===== config.mk =====
export PLATFORM = ihp-sg13g2
export DESIGN_NAME = diffusion_stage_reg
export DESIGN_NICKNAME = d
export VERILOG_FILES = /design/src/rtl/diffusion_stage_reg.sv
export SDC_FILE = /design/constraint.sdc
export NUM_CORES = 1
export LEC_CHECK = 0
export BUFFER_PORTS_ARGS = -buffer_cell sg13g2_buf_2
export CORE_MARGIN = 17
export CORE_UTILIZATION = 55
export CTS_BUF_LIST = sg13g2_buf_8 sg13g2_buf_16
export CTS_CLUSTER_DIAMETER = 30
export CTS_CLUSTER_SIZE = 4
export DETAILED_ROUTE_END_ITERATION = 6
export PLACE_DENSITY = 0.8
export SETUP_SLACK_MARGIN = 0.05
export SYNTH_ARGS = -nofsm -noshare
export SYNTH_HDL_FRONTEND = slang
export SYNTH_SLANG_ARGS = --single-unit

===== constraint.sdc =====
create_clock -name clock_i -period 2.84 [get_ports clock_i]
set_input_delay 0.568 -clock clock_i [delete_from_list [all_inputs] [get_ports clock_i]]
set_output_delay 0.568 -clock clock_i [all_outputs]
set_load 0.02 [all_outputs]

===== src/rtl/diffusion_stage_reg.sv =====
// rtl/diffusion_stage_reg.sv - ASCON linear diffusion layer (p_L) with registered valid/ready output
//
// Ports:
//   clock_i      in   system clock, rising edge
//   resetb_i     in   asynchronous active-low reset
//   registerS_i  in   substituted state, word k = registerS_i[k], bit 63 = MSB
//   valid_i      in   registerS_i/last_i valid
//   last_i       in   final round of the current permutation
//   ready_o      out  stage can accept this cycle
//   registerS_o  out  diffused state
//   valid_o      out  registerS_o/last_o valid
//   last_o       out  last_i travelling with its data
//   ready_i      in   downstream accepts this cycle
//
// SKID_EN=1 adds a one-entry skid register so ready_o comes straight from a flop;
// SKID_EN=0 uses a single output register and a combinational ready_o.

module diffusion_stage_reg #(
  parameter int SKID_EN = 1
) (
  input  logic            clock_i,
  input  logic            resetb_i,
  input  logic [4:0][63:0] registerS_i,
  input  logic            valid_i,
  input  logic            last_i,
  output logic            ready_o,
  output logic [4:0][63:0] registerS_o,
  output logic            valid_o,
  output logic            last_o,
  input  logic            ready_i
);

  function automatic logic [63:0] rotr(input logic [63:0] x, input int unsigned n);
    return (x >> n) | (x << (64 - n));
  endfunction

  logic [4:0][63:0] diffused;
  logic [4:0][63:0] out_data;
  logic             out_valid;
  logic             out_last;
  logic             accept;

  always_comb begin
    diffused    = '0;
    diffused[0] = registerS_i[0] ^ rotr(registerS_i[0], 19) ^ rotr(registerS_i[0], 28);
    diffused[1] = registerS_i[1] ^ rotr(registerS_i[1], 61) ^ rotr(registerS_i[1], 39);
    diffused[2] = registerS_i[2] ^ rotr(registerS_i[2], 1)  ^ rotr(registerS_i[2], 6);
    diffused[3] = registerS_i[3] ^ rotr(registerS_i[3], 10) ^ rotr(registerS_i[3], 17);
    diffused[4] = registerS_i[4] ^ rotr(registerS_i[4], 7)  ^ rotr(registerS_i[4], 41);
  end

  assign accept      = valid_i & ready_o;
  assign registerS_o = out_data;
  assign valid_o     = out_valid;
  assign last_o      = out_last;

  if (SKID_EN != 0) begin : g_skid
    logic [4:0][63:0] skid_data;
    logic             skid_last;
    logic             skid_full;

    // skid_full is a flop, so ready_o carries no combinational path from ready_i
    assign ready_o = ~skid_full;

    always_ff @(posedge clock_i or negedge resetb_i) begin
      if (!resetb_i) begin
        out_data  <= '0;
        out_valid <= 1'b0;
        out_last  <= 1'b0;
        skid_data <= '0;
        skid_last <= 1'b0;
        skid_full <= 1'b0;
      end else begin
        if (!out_valid || ready_i) begin
          // Output slot frees up: the older skid entry always goes first
          if (skid_full) begin
            out_data  <= skid_data;
            out_last  <= skid_last;
            out_valid <= 1'b1;
            skid_full <= 1'b0;
          end else if (accept) begin
            out_data  <= diffused;
            out_last  <= last_i;
            out_valid <= 1'b1;
          end else begin
            out_valid <= 1'b0;
          end
        end else if (accept) begin
          // Output stalled: park the word that was accepted under the old ready
          skid_data <= diffused;
          skid_last <= last_i;
          skid_full <= 1'b1;
        end
      end
    end
  end else begin : g_noskid
    assign ready_o = ~out_valid | ready_i;

    always_ff @(posedge clock_i or negedge resetb_i) begin
      if (!resetb_i) begin
        out_data  <= '0;
        out_valid <= 1'b0;
        out_last  <= 1'b0;
      end else begin
        if (accept) begin
          out_data  <= diffused;
          out_last  <= last_i;
          out_valid <= 1'b1;
        end else if (ready_i) begin
          out_valid <= 1'b0;
        end
      end
    end
  end

endmodule


==> impl_metrics.py, run 1 <==
metrics = {
    "finish": {
        "final_util": 0.7140,
        "drive_gt1_frac": 0.2386,
        "fillers": 4259,
        "fin_nets": 4515,
        "syn2layout_area_growth_pct": 28.05,
        "antenna_cells": 0,
    },
    "synthesis": {
        "synth_flop_cell": "dfrbpq_1",
        "yosys_register_bits": 644,
        "synthSimpleGateAreaFrac": 0.03948,
        "yosysTopAreaCellShare": 0.5181,
        "synthXorXnorAreaFrac": 0.1526,
        "synth_comb_area_leader": "XOR/XNOR gates",
        "syn_area_per_cell_sq_um": 19.79,
        "synth_compound_area_frac": 0.1103,
        "seq_area_frac_synth": 0.5181,
        "ys_types": 20,
        "yosys-top-cells-count": "644 x dfrbpq_1, 640 x xnor2_1, 322 x inv_1, 322 x nand2_1, 321 x mux2_1",
        "synth.most_common_cell": "dfrbpq_1",
        "syn_nets": 3403,
        "netlist_instances": 3078,
        "muxShareOfSynthArea": 0.09564,
        "synth_top_area_cell": "dfrbpq_1",
        "synth.cell_area_sq_um": 60910,
        "yosys_warnings": 1,
        "synth_area_leaders": "dfrbpq_1 52%, xnor2_1 15%, mux2_1 9.6%, a22oi_1 5.7%, a21oi_1 3.9%",
    },
    "detailed_routing": {
        "vias_per_cell": 6.353,
        "wl_per_cell_microns": 35.77,
        "drtIter0Drc": 1865,
        "wirelength_mm": 152.9,
        "vias": 27160,
        "drt_pass1_iterations": 5,
        "drc_errors": 0,
        "ant_nets": 0,
    },
    "clock_tree": {
        "clk_latency_ns": 0.41,
        "post_cts_resized": 0,
        "numCtsBuffers": 240,
        "cts.path.max_buffers": 4,
        "post-cts-setup-buffers": 0,
        "h-tree-depth": 5,
        "postCtsHoldBufs": 0,
        "path_clk_slew_ns": 0.02,
        "clock_sinks": 644,
        "cts_root_buffer": "buf_16",
        "cts_tree": "done",
    },
    "global_route": {
        "grt_pass1_wl_mm": 221.1,
        "grtUsageTotal": 0.1428,
        "antenna_found_initial": 0,
        "grt_max_degree": 17,
        "grt_pass1_vias": 27870,
        "grt-ovfl-total": 0,
    },
    "floorplan": {
        "die-area_sq_um": 134500,
        "rows": 87,
        "tap_cells": 0,
        "io_pins": 648,
        "start_util": 0.5576,
        "core-area_sq_um": 109200,
        "die_w_microns": 366.8,
        "die_y_microns": 366.8,
    },
    "timing": {
        "slew_headroom": 0.8530,
        "rsz0062_at_grt": "false",
        "finalCriticalPeriod_ns": 2.057,
        "max_clock_freq_ghz": 0.4862,
        "period_share": 0.7242,
        "fin_setup_tns_ns": 0,
        "hold_viol": 0,
        "fin_skew_ns": 0.01010,
        "worst_pin_slew_ns": 0.3686,
        "final-setup-viol-count": 0,
        "drv_fanout": 1,
        "slew_violations": 0,
    },
    "power": {
        "ir_drop_mv": 16.80,
        "clkPwrFrac": 0.431,
        "intPower_mw": 30.21,
        "total_power_mw": 38.66,
        "p_sw_frac": 0.2184,
        "leakagePower_nw": 2769,
        "powerDensity_nw_per_um2": 495.7,
        "power_switching_mw": 8.445,
        "p_comb_frac": 0.140,
        "seqPwrFrac": 0.429,
    },
    "critical_path": {
        "timing.rr.start": "g_skid.skid_full$_DFFE_PN0P_",
        "arrival_ns": 2.32,
        "worstSetupStartpoint": "g_skid.skid_full$_DFFE_PN0P_",
        "required_ns": 3.11,
        "cp_max_fo": 8,
        "end_kind": "flip-flop",
        "cp-start-kind": "flip-flop",
        "path_class": "flip-flop to flip-flop",
    },
    "placement": {
        "gp_congestion": 0.6479,
        "dpl.hpwl_mm": 115.1,
        "port_buffers": 647,
    },
    "worst_hold_path": {
        "hold_class": "flip-flop to flip-flop",
        "min_from": "registerS_o[290]$_DFFE_PN0P_",
    },
    "outcome": {
        "outcome": "complete, but fails checks",
        "violations": "fanout limit",
    },
    "flow_run": {
        "maxCapViolCount": 0,
    },
}
[layout make-up]
cell class                 count  area, sq um  share of cell area
sequential                   644        31550              0.4045
multi-input combinational   1931        24250              0.3109
inverter                     322         1753             0.02247
timing repair buffer        1051         8979              0.1151
clock buffer                 241        10930              0.1402
clock inverter                86        529.8            0.006793
[per-stage QoR]
| stage | instances | worst slack [ns] | area (sq um) | hold WS, ns |
|---|---|---|---|---|
| floorplan | 3078 | 1.502 | 60910 | 0.2977 |
| global placement | 3948 | 0.8243 | 66530 | 0.2844 |
| detailed placement | 3948 | 0.8071 | 66530 | 0.2872 |
| CTS | 4275 | 0.8143 | 77990 | 0.2946 |
| global route | 4275 | 0.6739 | 77990 | 0.3050 |
| finish | 4275 | 0.7832 | 77990 | 0.2921 |
[cells in the final DEF (no fill, tap or decap)]
cell type,n
inv_1,374
xnor2_1,640
and2_1,1
o21ai_1,1
buf_16,241
nor2_1,1
a21oi_1,261
buf_4,5
nand2b_1,1
nand2b_2,1
inv_2,34
mux2_1,321
buf_8,6
nand2_1,322
a22oi_1,320
nor3_2,1
a21oi_2,60
nor2_2,1
buf_1,369
buf_2,671
dfrbpq_1,644
[flip-flops by register name, indices dropped and copies added (netlist names)]
name,flops
valid_o,1
registerS_o,320
g_skid.skid_full,1
last_o,1
g_skid.skid_last,1
g_skid.skid_data,320
[cell families (layout without fill, tap and decap cells)]
group           after synthesis  in the layout
buf+inv                     503           1700
simple gates                328            328
xor+xnor                    640            640
flops                       644            644
mux                         321            321
compound gates              642            642
[layer usage]
| layer | track usage | vias up | routed length [microns] | part of all wire |
|---|---|---|---|---|
| Metal2 | 0.3479 | 13020 | 76700 | 0.50 |
| Metal4 | 0.004258 | 12 | 6952 | 0.045 |
| Metal1 | - | 13110 | - | - |
| Metal5 | 0 | - | 47 | 0.00031 |
| Metal3 | 0.2304 | 1020 | 69210 | 0.45 |
[power by group through the flow]
stage,Sequential (mW),Combinational (mW),Clock (mW)
floorplan,16.8,2.76,0
global placement,16.5,5.13,0
detailed placement,16.5,5.25,0
CTS,16.6,5.40,16.7
global route,16.7,5.83,17.1
finish,16.6,5.41,16.7
[path summary, 6_finish.rpt]
path                            depth (start not counted)                                 to  slack (ns)
worst max register to register                          8       registerS_o[101]$_DFFE_PN0P_        0.78
worst min register to register                          2       registerS_o[290]$_DFFE_PN0P_        0.29
max in group asynchronous                               5  g_skid.skid_data[315]$_DFFE_PN0P_        1.42
min in group asynchronous                               2       registerS_o[214]$_DFFE_PN0P_        0.58
worst min-delay path                                    2       registerS_o[290]$_DFFE_PN0P_        0.29
worst max-delay path                                    8       registerS_o[101]$_DFFE_PN0P_        0.78
[worst max-delay path: stages (launching register included)]
cell and delay [ns]:
dfrbpq_1 0.21, buf_1 0.27, buf_1 0.25, buf_1 0.20, buf_1 0.25, buf_1 0.24, buf_1 0.28, a21oi_2 0.11
a22oi_1 0.10
(Power assumes the default switching activity.)
==> inputs of run 2 (changes only) <==
--- a/config.mk
+++ b/config.mk
@@ -7,12 +7,12 @@
 export LEC_CHECK = 0
 export BUFFER_PORTS_ARGS = -buffer_cell sg13g2_buf_2
 export CORE_MARGIN = 17
-export CORE_UTILIZATION = 55
+export CORE_UTILIZATION = 51
 export CTS_BUF_LIST = sg13g2_buf_8 sg13g2_buf_16
 export CTS_CLUSTER_DIAMETER = 30
 export CTS_CLUSTER_SIZE = 4
 export DETAILED_ROUTE_END_ITERATION = 6
-export PLACE_DENSITY = 0.8
+export PLACE_DENSITY = 0.78
 export SETUP_SLACK_MARGIN = 0.05
 export SYNTH_ARGS = -nofsm -noshare
 export SYNTH_HDL_FRONTEND = slang
==> constraint.sdc (replaced) <==
create_clock -name clock_i -period 1.8 [get_ports clock_i]
set_input_delay 0.36 -clock clock_i [delete_from_list [all_inputs] [get_ports clock_i]]
set_output_delay 0.36 -clock clock_i [all_outputs]
set_load 0.02 [all_outputs]
==> impl_metrics.py, run 2 (synthesis gave the netlist of run 1 again) <==
metrics = {
    "power": {
        "leakagePower_nw": 3231,
        "total_power_mw": 61.12,
        "powerDensity_nw_per_um2": 774.2,
        "ir_drop_mv": 26.37,
    },
    "timing": {
        "fin_setup_tns_ns": 0,
        "rsz0062_at_grt": "false",
        "slew_violations": 0,
        "period_share": 0.9034,
        "final-setup-viol-count": 0,
        "max_clock_freq_ghz": 0.6150,
        "slew_headroom": 0.8810,
        "worst_pin_slew_ns": 0.2985,
        "drv_fanout": 1,
        "fin_skew_ns": 0.04234,
        "finalCriticalPeriod_ns": 1.626,
        "hold_viol": 0,
    },
    "detailed_routing": {
        "drt_pass1_iterations": 5,
        "vias": 27160,
        "wirelength_mm": 154.2,
        "vias_per_cell": 6.264,
        "route.metal4.wl_mm": 6.673,
        "drtIter0Drc": 1866,
        "wl_metal2_mm": 76.93,
        "wl_per_cell_microns": 35.57,
        "drc_errors": 0,
        "top_layer": "Metal5",
        "wl_metal3_mm": 70.30,
        "ant_nets": 0,
    },
    "global_route": {
        "grt_max_degree": 17,
        "antenna_found_initial": 0,
        "grt_pass1_wl_mm": 222.4,
        "grtUsageTotal": 0.1342,
        "grt-ovfl-total": 0,
        "grt_pass1_vias": 27960,
    },
    "outcome": {
        "violations": "fanout limit",
        "outcome": "complete, but fails checks",
    },
    "worst_hold_path": {
        "min_to": "g_skid.skid_last$_DFFE_PN0P_",
        "min_path_cells": 2,
        "hold_class": "input pin to flip-flop",
        "min_from": "last_i",
    },
    "placement": {
        "placed_cell_area_sq_um": 67460,
        "dpl.cell_count": 4008,
        "gp_congestion": 0.6315,
        "dpl.hpwl_mm": 119.3,
        "port_buffers": 647,
    },
    "critical_path": {
        "required_ns": 2.08,
        "cp-start-kind": "input pin",
        "crit_family": "buffers and inverters",
        "timing.rr.start": "g_skid.skid_full$_DFFE_PN0P_",
        "end_kind": "flip-flop",
        "max_stage_delay_ns": 0.36,
        "cp_slowest_cell": "dlygate4sd3_1",
        "cp_max_fo": 8,
        "cp_num_buf_inv": 7,
        "path_class": "input pin to flip-flop",
        "arrival_ns": 1.90,
        "path_cells": "dlygate4sd3_1, buf_2, nand2b_2, nor3_2, buf_8, buf_8, buf_2, buf_1, buf_1, mux2_1",
        "r2r_end": "registerS_o[84]$_DFFE_PN0P_",
        "ff2ff_setup_slack_ns": 0.30,
        "reg2regPathDepth": 6,
    },
    "clock_tree": {
        "path_clk_slew_ns": 0.02,
        "h-tree-depth": 5,
        "clock_sinks": 644,
        "numCtsBuffers": 240,
        "cts.path.max_buffers": 4,
        "cts_tree": "done",
        "cts_root_buffer": "buf_16",
        "clk_latency_ns": 0.43,
        "post-cts-setup-buffers": 0,
    },
    "floorplan": {
        "start_util": 0.5188,
        "rows": 90,
        "die-area_sq_um": 144100,
        "die_y_microns": 379.6,
        "io_pins": 648,
        "tap_cells": 0,
        "die_w_microns": 379.6,
        "core-area_sq_um": 117400,
    },
    "finish": {
        "fillers": 4902,
        "stdcell_count": 4335,
        "stdcell_area_sq_um": 78940,
        "drive_gt1_frac": 0.2524,
        "fin_nets": 4577,
        "layout_common_cells": "714 x buf_2, 644 x dfrbpq_1, 640 x xnor2_1",
        "syn2layout_area_growth_pct": 29.61,
        "antenna_cells": 0,
        "final_util": 0.6724,
        "mostFrequentLayoutCell": "buf_2",
    },
    "flow_run": {
        "maxCapViolCount": 0,
    },
}
[run 2: cell count changes in the layout (fill, tap and decap cells not counted), sizes merged]
cell / change
dlygate4sd3: +2
inv: -2
buf: +60
[run 2: what timing repair did]
item | in CTS | in global routing
endpoints found under the setup margin | 0 | 1
endpoints found under the hold margin | 0 | 2
resized for setup | 0 | 1
hold buffers | 0 | 2
[run 2: power by group]
group / internal (mW) / switching, mW / total, mW
Clock: 19.6 / 6.74 / 26.3
Sequential: 24.4 / 1.73 / 26.1
Combinational: 3.81 / 4.87 / 8.68
Total: 47.8 / 13.3 / 61.1
[run 2: worst max-delay path by stage]
stage | from | end | slack [ns] | cells past startpoint
2_1_floorplan | ready_i | g_skid.skid_data[100]$_DFFE_PN0P_ | 0.67 | 6
3_3_place_gp | ready_i | g_skid.skid_data[287]$_DFFE_PN0P_ | 0.27 | 8
3_5_place_dp | ready_i | g_skid.skid_data[71]$_DFFE_PN0P_ | 0.12 | 9
4_1_cts | g_skid.skid_full$_DFFE_PN0P_ | ready_o | 0.19 | 3
5_1_grt | g_skid.skid_full$_DFFE_PN0P_ | ready_o | 0.06 | 3
6_report | ready_i | g_skid.skid_last$_DFFE_PN0P_ | 0.17 | 10
[run 2: worst reg2reg max path, stage delays in order, from the launching register on]
cell	delay (ns)
dfrbpq_1	0.31
buf_8	0.15
buf_1	0.14
buf_1	0.20
buf_1	0.28
a21oi_1	0.16
a22oi_1	0.10
[run 2: routing by layer]
layer | vias to the layer above | global-route usage
Metal1 | 13290 | -
Metal2 | 12870 | 0.3213
Metal3 | 977 | 0.2209
Metal4 | 20 | 0.002845
Metal5 | - | 0.0007575
[run 2: through the flow]
step,setup slack [ns],hold WS (ns)
5_1_grt,0.05569,0.04868
2_1_floorplan,0.6700,0.2977
6_report,0.1740,0.1712
4_1_cts,0.1918,0.07599
3_3_place_gp,0.2745,0.2839
3_5_place_dp,0.1239,0.2872
[run 2: cell type report]
cell class                      instances  area, sq um  share of cell area
Sequential cell                       644        31550              0.3996
Multi-Input combinational cell       1931        24250              0.3072
Clock buffer                          241        10930              0.1385
Timing Repair Buffer                 1113         9937              0.1259
Inverter                              322         1755             0.02222
Clock inverter                         84        522.5            0.006619
==> inputs of run 3 (changes only) <==
--- a/config.mk
+++ b/config.mk
@@ -12,6 +12,7 @@
 export CTS_CLUSTER_DIAMETER = 30
 export CTS_CLUSTER_SIZE = 4
 export DETAILED_ROUTE_END_ITERATION = 6
+export GPL_TIMING_DRIVEN = 0
 export PLACE_DENSITY = 0.78
 export SETUP_SLACK_MARGIN = 0.05
 export SYNTH_ARGS = -nofsm -noshare
==> impl_metrics.py, run 3 (synthesis gave the netlist of run 1 again) <==
metrics = {
    "outcome": {
        "outcome": "complete, but fails checks",
        "violations": "fanout limit",
    },
    "critical_path": {
        "cp_num_buf_inv": 7,
        "cp-start-kind": "input pin",
        "path_class": "input pin to async pin",
        "end_kind": "async pin",
        "required_ns": 2.02,
        "crit_family": "buffers and inverters",
        "cp_slowest_cell": "buf_1",
        "crit_top_cell": "buf_1",
        "arrival_ns": 1.88,
        "max_stage_delay_ns": 0.27,
        "path_cells": "buf_2, buf_1, buf_2, buf_1, buf_1, buf_1, buf_1",
        "cp_max_fo": 8,
    },
    "timing": {
        "fin_skew_ns": 0.01028,
        "final-setup-viol-count": 0,
        "drv_fanout": 1,
        "max_clock_freq_ghz": 0.6049,
        "hold_viol": 0,
        "worst_pin_slew_ns": 0.3251,
        "slew_violations": 0,
        "rsz0062_at_grt": "true",
        "fin_setup_tns_ns": 0,
        "slew_headroom": 0.8704,
        "finalCriticalPeriod_ns": 1.653,
        "period_share": 0.9184,
    },
    "floorplan": {
        "die-area_sq_um": 144100,
        "core-area_sq_um": 117400,
        "tap_cells": 0,
        "rows": 90,
        "start_util": 0.5188,
        "die_y_microns": 379.6,
        "die_w_microns": 379.6,
        "io_pins": 648,
    },
    "placement": {
        "placed_cell_area_sq_um": 68830,
        "gp_congestion": 0.6095,
        "port_buffers": 647,
        "dpl.cell_count": 4008,
        "dpl.hpwl_mm": 130.9,
    },
    "global_route": {
        "antenna_found_initial": 0,
        "grt_pass1_vias": 28860,
        "grt_max_degree": 17,
        "grt_pass1_wl_mm": 239.4,
        "grt-ovfl-total": 0,
        "grtUsageTotal": 0.1472,
    },
    "finish": {
        "fillers": 4894,
        "stdcell_count": 4343,
        "antenna_cells": 0,
        "layout_common_cells": "714 x buf_2, 644 x dfrbpq_1, 640 x xnor2_1",
        "syn2layout_area_growth_pct": 32.46,
        "fin_nets": 4578,
        "drive_gt1_frac": 0.2733,
        "stdcell_area_sq_um": 80680,
        "mostFrequentLayoutCell": "buf_2",
    },
    "flow_run": {
        "maxCapViolCount": 0,
    },
    "detailed_routing": {
        "wl_per_cell_microns": 38.86,
        "vias": 27910,
        "vias_per_cell": 6.426,
        "drc_errors": 0,
        "top_layer": "Metal5",
        "drt_pass1_iterations": 5,
        "wirelength_mm": 168.8,
        "ant_nets": 0,
        "wl_metal3_mm": 77.93,
        "wl_metal2_mm": 81.54,
        "drtIter0Drc": 1837,
        "route.metal4.wl_mm": 9.001,
    },
    "power": {
        "ir_drop_mv": 34.04,
        "leakagePower_nw": 3157,
        "powerDensity_nw_per_um2": 768.6,
    },
    "clock_tree": {
        "cts_tree": "done",
        "cts.path.max_buffers": 4,
        "numCtsBuffers": 243,
        "postCtsHoldBufs": 0,
        "clk_latency_ns": 0.41,
        "post-cts-setup-buffers": 0,
        "clock_sinks": 644,
        "h-tree-depth": 5,
        "cts_root_buffer": "buf_16",
        "path_clk_slew_ns": 0.02,
    },
    "worst_hold_path": {
        "hold_class": "input pin to flip-flop",
    },
}
[run 3: final cells by class]
class	count	area, sq um	share of cell area
Sequential cell	644	31550	0.3910
Multi-Input combinational cell	1931	24250	0.3006
Clock buffer	245	11110	0.1377
Timing Repair Buffer	930	8103	0.1004
Buffer	181	3358	0.04163
Inverter	322	1753	0.02172
Clock inverter	90	555.2	0.006882
[run 3: where the power goes]
group	internal, mW	switching, mW	total, mW
combinational	4.11	5.18	9.29
clock	19.9	6.90	26.8
sequential	24.4	1.53	25.9
[run 3: routing by layer]
metal   vias up  track usage
Metal4       21     0.009814
Metal3     1082       0.2430
Metal5        -    0.0003314
Metal2    13520       0.3457
Metal1    13280            -
[run 3: worst reg2reg max path, stage delays in order (launching register included)]
cell and delay (ns):
dfrbpq_1 0.19, buf_16 0.09, buf_4 0.10, inv_1 0.04
buf_4 0.15, buf_4 0.14, buf_2 0.19, buf_2 0.14
buf_1 0.22, nand2_1 0.11, a22oi_1 0.12
[run 3: path summary, 6_finish.rpt]
check / to / slack [ns] / depth (start not counted) / from
min in group asynchronous: registerS_o[66]$_DFFE_PN0P_ / 0.64 / 3 / resetb_i
hold reg to reg: last_o$_DFFE_PN0P_ / 0.29 / 2 / last_o$_DFFE_PN0P_
setup reg to reg: registerS_o[276]$_DFFE_PN0P_ / 0.17 / 10 / g_skid.skid_full$_DFFE_PN0P_
setup / recovery: g_skid.skid_data[287]$_DFFE_PN0P_ / 0.15 / 7 / resetb_i
hold / removal: valid_o$_DFFE_PN0P_ / 0.15 / 3 / valid_i
max in group clock_i: registerS_o[276]$_DFFE_PN0P_ / 0.17 / 10 / g_skid.skid_full$_DFFE_PN0P_
[run 3: what timing repair did]
item | in CTS | in global routing
resized for setup | 42 | 20
setup endpoints to repair | 314 | 218
pin swaps | 0 | 1
[run 3: per-stage QoR]
stage	setup slack, ns	power (mW)	hold slack [ns]	util
2_1_floorplan	0.6700	30.84	0.2977	-
3_3_place_gp	-6.906	35.09	0.2717	0.5688
3_5_place_dp	-0.9887	34.99	0.2806	0.5862
4_1_cts	0.05368	61.91	0.05542	0.6866
5_1_grt	0.04695	63.58	0.09547	0.6872
6_report	0.1470	62.01	0.1472	0.6872
